`src/rtl/id_stage_hazard.sv`:
```
// MIPS decode stage: register file with write-through bypass, sign extend, branch target,
// load-use hazard stall/bubble, flush, and ID/EX register. Optional stall counter: ID_STALL_CNT_EN.
module id_stage_hazard #(
    parameter int DATA_W     = 32,
    parameter int PC_W       = 11,
    parameter int REG_ADDR_W = 5,
    parameter int IMM_W      = 16
) (
    input  logic                  clock,
    input  logic                  reset_n,
    input  logic [31:0]           instruction,
    input  logic [PC_W-1:0]       current_pc,
    input  logic                  id_valid,
    input  logic [DATA_W-1:0]     write_back_data,
    input  logic [REG_ADDR_W-1:0] write_back_address,
    input  logic                  RegWrite,
    input  logic                  ex_mem_read,
    input  logic [REG_ADDR_W-1:0] ex_reg_dest,
    input  logic                  flush,
    output logic                  stall,
    output logic                  ex_valid,
    output logic [DATA_W-1:0]     data_a,
    output logic [DATA_W-1:0]     data_b,
    output logic [DATA_W-1:0]     sign_extended,
    output logic [PC_W-1:0]       jump_dest_addr,
    output logic [REG_ADDR_W-1:0] reg_dest_r_type,
    output logic [REG_ADDR_W-1:0] reg_dest_l_type,
`ifdef ID_STALL_CNT_EN
    output logic [15:0]           stall_count,
`endif
    output logic [REG_ADDR_W-1:0] rs_addr
);

    localparam int NUM_REGS = 2 ** REG_ADDR_W;

    logic [DATA_W-1:0]     regs [NUM_REGS];
    logic [REG_ADDR_W-1:0] rs, rt, rd;
    logic [DATA_W-1:0]     rs_val, rt_val, sext;
    logic [PC_W-1:0]       offset, target;
    logic                  unused_opcode;

    assign rs = instruction[21 +: REG_ADDR_W];
    assign rt = instruction[16 +: REG_ADDR_W];
    assign rd = instruction[11 +: REG_ADDR_W];
    assign unused_opcode = ^instruction[31:21+REG_ADDR_W];

    // Register 0 is hard-wired to zero; a same-cycle write-back is passed straight through.
    always_comb begin
        // NOTE: every always_comb output gets a default first so no path leaves it unassigned (no latch).
        rs_val = regs[rs];
        rt_val = regs[rt];
        if (rs == '0)
            rs_val = '0;
        else if (RegWrite && (rs == write_back_address))
            rs_val = write_back_data;
        if (rt == '0)
            rt_val = '0;
        else if (RegWrite && (rt == write_back_address))
            rt_val = write_back_data;
    end

    assign sext   = {{(DATA_W-IMM_W){instruction[IMM_W-1]}}, instruction[IMM_W-1:0]};
    assign offset = sext[PC_W-1:0] << 2;
    assign target = current_pc + offset;

    // A flush kills the consumer, so there is nothing left to stall for.
    assign stall = !flush && id_valid && ex_valid && ex_mem_read && (ex_reg_dest != '0) &&
                   ((ex_reg_dest == rs) || (ex_reg_dest == rt));

    // NOTE: the register array sits under the async reset because every register must read 0 after reset.
    always_ff @(posedge clock or negedge reset_n) begin
        if (!reset_n) begin
            for (int i = 0; i < NUM_REGS; i++)
                regs[i] <= '0;
        end else if (RegWrite && (write_back_address != '0)) begin
            // NOTE: sequential state uses non-blocking assignments so all flops update from pre-edge values.
            regs[write_back_address] <= write_back_data;
        end
    end

    always_ff @(posedge clock or negedge reset_n) begin
        if (!reset_n) begin
            ex_valid        <= 1'b0;
            data_a          <= '0;
            data_b          <= '0;
            sign_extended   <= '0;
            jump_dest_addr  <= '0;
            reg_dest_r_type <= '0;
            reg_dest_l_type <= '0;
            rs_addr         <= '0;
        end else if (flush || stall) begin
            ex_valid <= 1'b0;
        end else begin
            ex_valid        <= id_valid;
            data_a          <= rs_val;
            data_b          <= rt_val;
            sign_extended   <= sext;
            jump_dest_addr  <= target;
            reg_dest_r_type <= rd;
            reg_dest_l_type <= rt;
            rs_addr         <= rs;
        end
    end

`ifdef ID_STALL_CNT_EN
    always_ff @(posedge clock or negedge reset_n) begin
        if (!reset_n)
            stall_count <= '0;
        else if (stall && (stall_count != 16'hFFFF))
            stall_count <= stall_count + 16'd1;
    end
`endif

endmodule
```
`config.mk`:
```
export PLATFORM = asap7
export DESIGN_NAME = id_stage_hazard
export DESIGN_NICKNAME = d
export VERILOG_FILES = /design/src/rtl/id_stage_hazard.sv
export SDC_FILE = /design/constraint.sdc
export NUM_CORES = 2
export LEC_CHECK = 0
export BUFFER_PORTS_ARGS = -buffer_cell BUFx2_ASAP7_75t_R
export CORE_MARGIN = 2
export CORE_UTILIZATION = 45
export CORNER = TC
export DETAILED_ROUTE_END_ITERATION = 7
export PLACE_DENSITY_LB_ADDON = 0.15
export SLEW_MARGIN = 5
export SYNTH_ARGS = -nofsm -noshare
export SYNTH_HDL_FRONTEND = slang
export SYNTH_SLANG_ARGS = --single-unit
```
`constraint.sdc`:
```
# times in ps, capacitances in fF
create_clock -name clock -period 1021 [get_ports clock]
set_clock_uncertainty 5 [all_clocks]
set_input_delay 306.3 -clock clock [delete_from_list [all_inputs] [get_ports clock]]
set_output_delay 306.3 -clock clock [all_outputs]
set_load 5 [all_outputs]
```
# Word-level counts from Yosys, hierarchy flattened
# Cells that the tools add are included.
# word_totals
regBits,1131
latchBits,0
ramBits,0
romBits,0
output_inout_bits,124
memories,0
# classes
add_sub_neg,1
n_mul,0
n_div,0
magnitude_cmp,4
eq_ne,4
shifts,0
muxes,14
bitwise_logic,3
reduce_logical,16
# ops
cell,n
$bwmux W1024,1
$bmux W32 S5,2
$mux W32,9
$demux W32 S5,1
$eq A5 B5 Y1,4
$ge A6 B6 Y1 const B,3
$not A5 Y6,3
$add A11 B11 Y11,1
$logic_not A5 Y1,2
$reduce_bool A5 Y1,2
$logic_and A1 B1 Y1,9
$lt A6 B1 Y1 const B,1
$logic_or A1 B1 Y1,2
$logic_not A1 Y1,1
$mux W1,1

# Longest topological paths before layout
# depth
ltp_word,8
ltp_mapped,10

# Least setup slack after synthesis
# OpenSTA, ideal clock, no wires.
# synth_path
path_kind,in2out
from,input port instruction[20]
to,output port stall
arrival_ps,439.2
required_ps,709.7
slack_ps,270.5
stages,5
n_path_buf,2
cell_sequence,BUFx4f XNOR2x2 AND5x1 OA21x2 BUFx6f
# synth_via
elab_chain_cells,3
# synth_rtl
item,line,text
start: declaration,11,"input logic [31:0] instruction,"
$eq A5 B5 Y1,68,((ex_reg_dest == rs) || (ex_reg_dest == rt));
$logic_or A1 B1 Y1,68,
$logic_and A1 B1 Y1,67,assign stall = !flush && id_valid && ex_valid && ex_mem_read && (ex_reg_dest != '0) &&
end: declaration,20,"output logic stall,"
# Every way passes these cells.

# Worst setup path after layout
# layout_path
from,input port instruction[25]
to,output port stall
# The elaborated chain is that of the path after synthesis.

==> impl_metrics.json <==
{
  "fin_setup_tns_ps": 0,
  "power_frac_comb": 0.300,
  "finalSetupViolations": 0,
  "cts.clk_slew.worst_paths_ps": 15,
  "crit_top_cell": "BUFx2",
  "finalWirelength_um": 29430,
  "dp_slack_ps": 190.1,
  "nNetsFinal": 8528,
  "r2r_slack_ps": 580,
  "start_kind": "input pin",
  "core_area_um2": 2222,
  "grt_pass1_vias": 66202,
  "ys_seq_area_frac": 0.4106,
  "tightest_slew_ps": 322.5,
  "cts_setup_buffers": 0,
  "cp_slowest_cell": "BUFx2",
  "cts.path.max_buffers": 3,
  "finalHoldViolations": 0,
  "worstHoldPathType": "reg2reg",
  "synth_cells": 7745,
  "period_share": 0.8091,
  "multi_input_area_um2": 505.7,
  "cp_num_buf_inv": 2,
  "final_max_slew_viol_count": 7,
  "clockRootBuffer": "BUFx16f",
  "worstHoldStart": "jump_dest_addr[2]",
  "n_antenna_cell": 0,
  "via_per_inst": 8.695,
  "synth_top_area_cell": "DFFASRHQNx1",
  "synth_area_per_cell_um2": 0.1304,
  "ant_nets": 0,
  "grt_start_max_net_pins": 157,
  "start_util": 0.4545,
  "pwr-share-clk": 0.280,
  "synthTopCellsByCount": "1248 x AO21x1, 1094 x DFFASRHQNx1, 1026 x NOR2x1",
  "worstHoldEndpoint": "jump_dest_addr[2]",
  "row_count": 174,
  "power_mw": 4.360,
  "violations": "max-slew violations",
  "wl_m4_um": 3531,
  "ctsResizeCount": 0,
  "whs_path_depth": 1,
  "switchingPower_mw": 1.371,
  "synth_ff_type": "DFFASRHQNx1",
  "m2Wirelength_um": 10490,
  "p_sw_frac": 0.3145,
  "die_area_um2": 2639,
  "grt_pass1_wl_um": 41890,
  "cts_max_level": 3,
  "die_w_um": 51.37,
  "numPortBuffers": 208,
  "drc": 0,
  "gp_congestion": 0.5655,
  "p_per_area_nw_per_um2": 4047,
  "vdd_drop_max_mv": 1.929,
  "rr_startpoint": "ex_valid",
  "final_cells": 8921,
  "cts_buffers": 66,
  "synth.distinct_cells": 39,
  "power_frac_seq": 0.420,
  "criticalPathCategory": "in2out",
  "ys_async_sr_fraction": 1.000,
  "rsz0062_at_grt": "no",
  "ys_ff_latch": 1094,
  "insertion_delay_ps": 101,
  "drv_cap": 0,
  "path_cells": "BUFx2 > XNOR2x2 > AND5x1 > OA21x2 > BUFx2",
  "slowest_delay_ps": 55,
  "path_delay_family": "buffers and inverters",
  "hpwl_um": 16670,
  "vias": 77567,
  "wl_per_cell_um": 3.299,
  "reg2regPathDepth": 7,
  "dp_cells": 8803,
  "drt_iter0_markers": 2205,
  "drive_above_1_share": 0.2157,
  "period_minus_slack_ps": 826.0,
  "synth_top_area_share": 0.4106,
  "cts.sinks": 1094,
  "endpoint_kind": "output pin",
  "ys.warnings.count": 1,
  "grt_overflow": 0,
  "status": "complete, but fails checks",
  "first_pass_iters": 6,
  "intPower_mw": 2.988,
  "synth_area_um2": 1010,
  "relSlewSlack": -0.007793,
  "ios": 215,
  "area_delta_synth_final_pct": 6.663,
  "synthMostInstantiatedCell": "AO21x1",
  "setup_ws_ps": 195.0,
  "critical_path_required_ps": 710,
  "ys_top_cells_by_area": "DFFASRHQNx1 41%, OA211x2 12%, AO21x1 11%",
  "holdBufCountCts": 0,
  "crit_fanout": 19,
  "grt_usage": 0.1279,
  "die_h_um": 51.37,
  "seq_area_um2": 414.7,
  "maxClockFrequency_mhz": 1211,
  "worst_ep_arrival_time_ps": 515,
  "wl_m3_um": 14750,
  "p_leak_nw": 679.7,
  "cts_tree": "built",
  "fill_cells": 11506,
  "r2r-end": "data_a[18]"
}
==> worst max path at each step <==
stage                  to       startpoint  depth (start not counted)
2_1_floorplan       stall  instruction[20]                          5
3_3_place_gp        stall  instruction[25]                          5
3_5_place_dp   data_a[31]  instruction[22]                          8
4_1_cts             stall  instruction[25]                          5
5_1_grt             stall  instruction[25]                          5
6_report            stall  instruction[25]                          5
==> layout by cell type (no fill, tap or decap), types with 9 or more instances in the layout <==
cell type       n
AO21x1       1248
DFFASRHQNx1  1094
TIEHIx1      1094
NOR2x1       1026
OA211x2      1024
NAND2x1       966
INVx1         626
OR3x1         389
BUFx2         218
OA21x2        169
BUFx3          74
OA31x2         66
AO32x1         64
OAI22x1        64
BUFx24         61
AND2x2         54
AND3x1         48
BUFx6f         48
BUFx10         25
XNOR2x2        20
AND4x1         17
BUFx8          17
XOR2x2         13
INVx3          10
BUFx16f         9
==> worst register-to-register path, stage by stage, from the launching register on <==
cell and delay (ps):
DFFASRHQNx1 55, INVx1 16, AND5x1 38, OA21x2 36
OR3x1 128, BUFx3 97, OAI22x1 20, OA31x2 36
==> area by class of cell <==
| cell class | instances | share of cell area |
|---|---|---|
| tie cells | 1094 | 0.04442 |
| repair buffers | 345 | 0.03041 |
| multi-input cells | 5200 | 0.4694 |
| inverters | 635 | 0.02604 |
| clock inverters | 8 | 0.0009474 |
| well taps | 436 | 0.01180 |
| flip-flops and latches | 1094 | 0.3850 |
| clock buffers | 109 | 0.03198 |
==> registers in the layout (all words and copies together), names as in the netlist <==
signal / cells
regs: 992
rs_addr: 5
jump_dest_addr: 11
data_a: 32
sign_extended: 16
ex_valid: 1
reg_dest_l_type: 5
data_b: 32
==> routing by layer <==
layer / up-vias / GRT usage / share of wire
M1: 26557 / - / -
M2: 44693 / 0.3034 / 0.36
M3: 5825 / 0.2722 / 0.50
M4: 484 / 0.02557 / 0.12
M5: 6 / 0.02024 / 0.023
M6: 2 / 0 / 0.000034
M7: - / 0 / 0
==> power groups by stage <==
stage	Clock, mW	Sequential, mW	Combinational (mW)
after floorplan	0	1.83	1.14
after global placement	0	1.85	1.28
after detailed placement	0	1.85	1.29
after CTS	1.23	1.83	1.30
after global routing	1.27	1.85	1.37
final	1.22	1.83	1.31
==> cell families after synthesis <==
family	count (synthesis)	synth area share
AO/OA/AOI/OAI	2645	0.2760
AND/OR/NAND/NOR	2517	0.2188
buffers and inverters	1450	0.08862
flip-flops	1094	0.4106
XOR/XNOR	33	0.005240
adder cells (fa/ha/maj)	5	0.0007218
other	1	0.00004331
==> per-stage QoR <==
stage	area [um^2]	hold slack, ps	util
after global routing	1077	55.87	0.4847
after CTS	1077	53.52	0.4846
after floorplan	1058	50.97	-
after detailed placement	1041	53.77	0.4686
final	1077	53.45	0.4847
after global placement	1041	53.33	0.4686
Note: power is estimated with default switching activity, not from simulation.
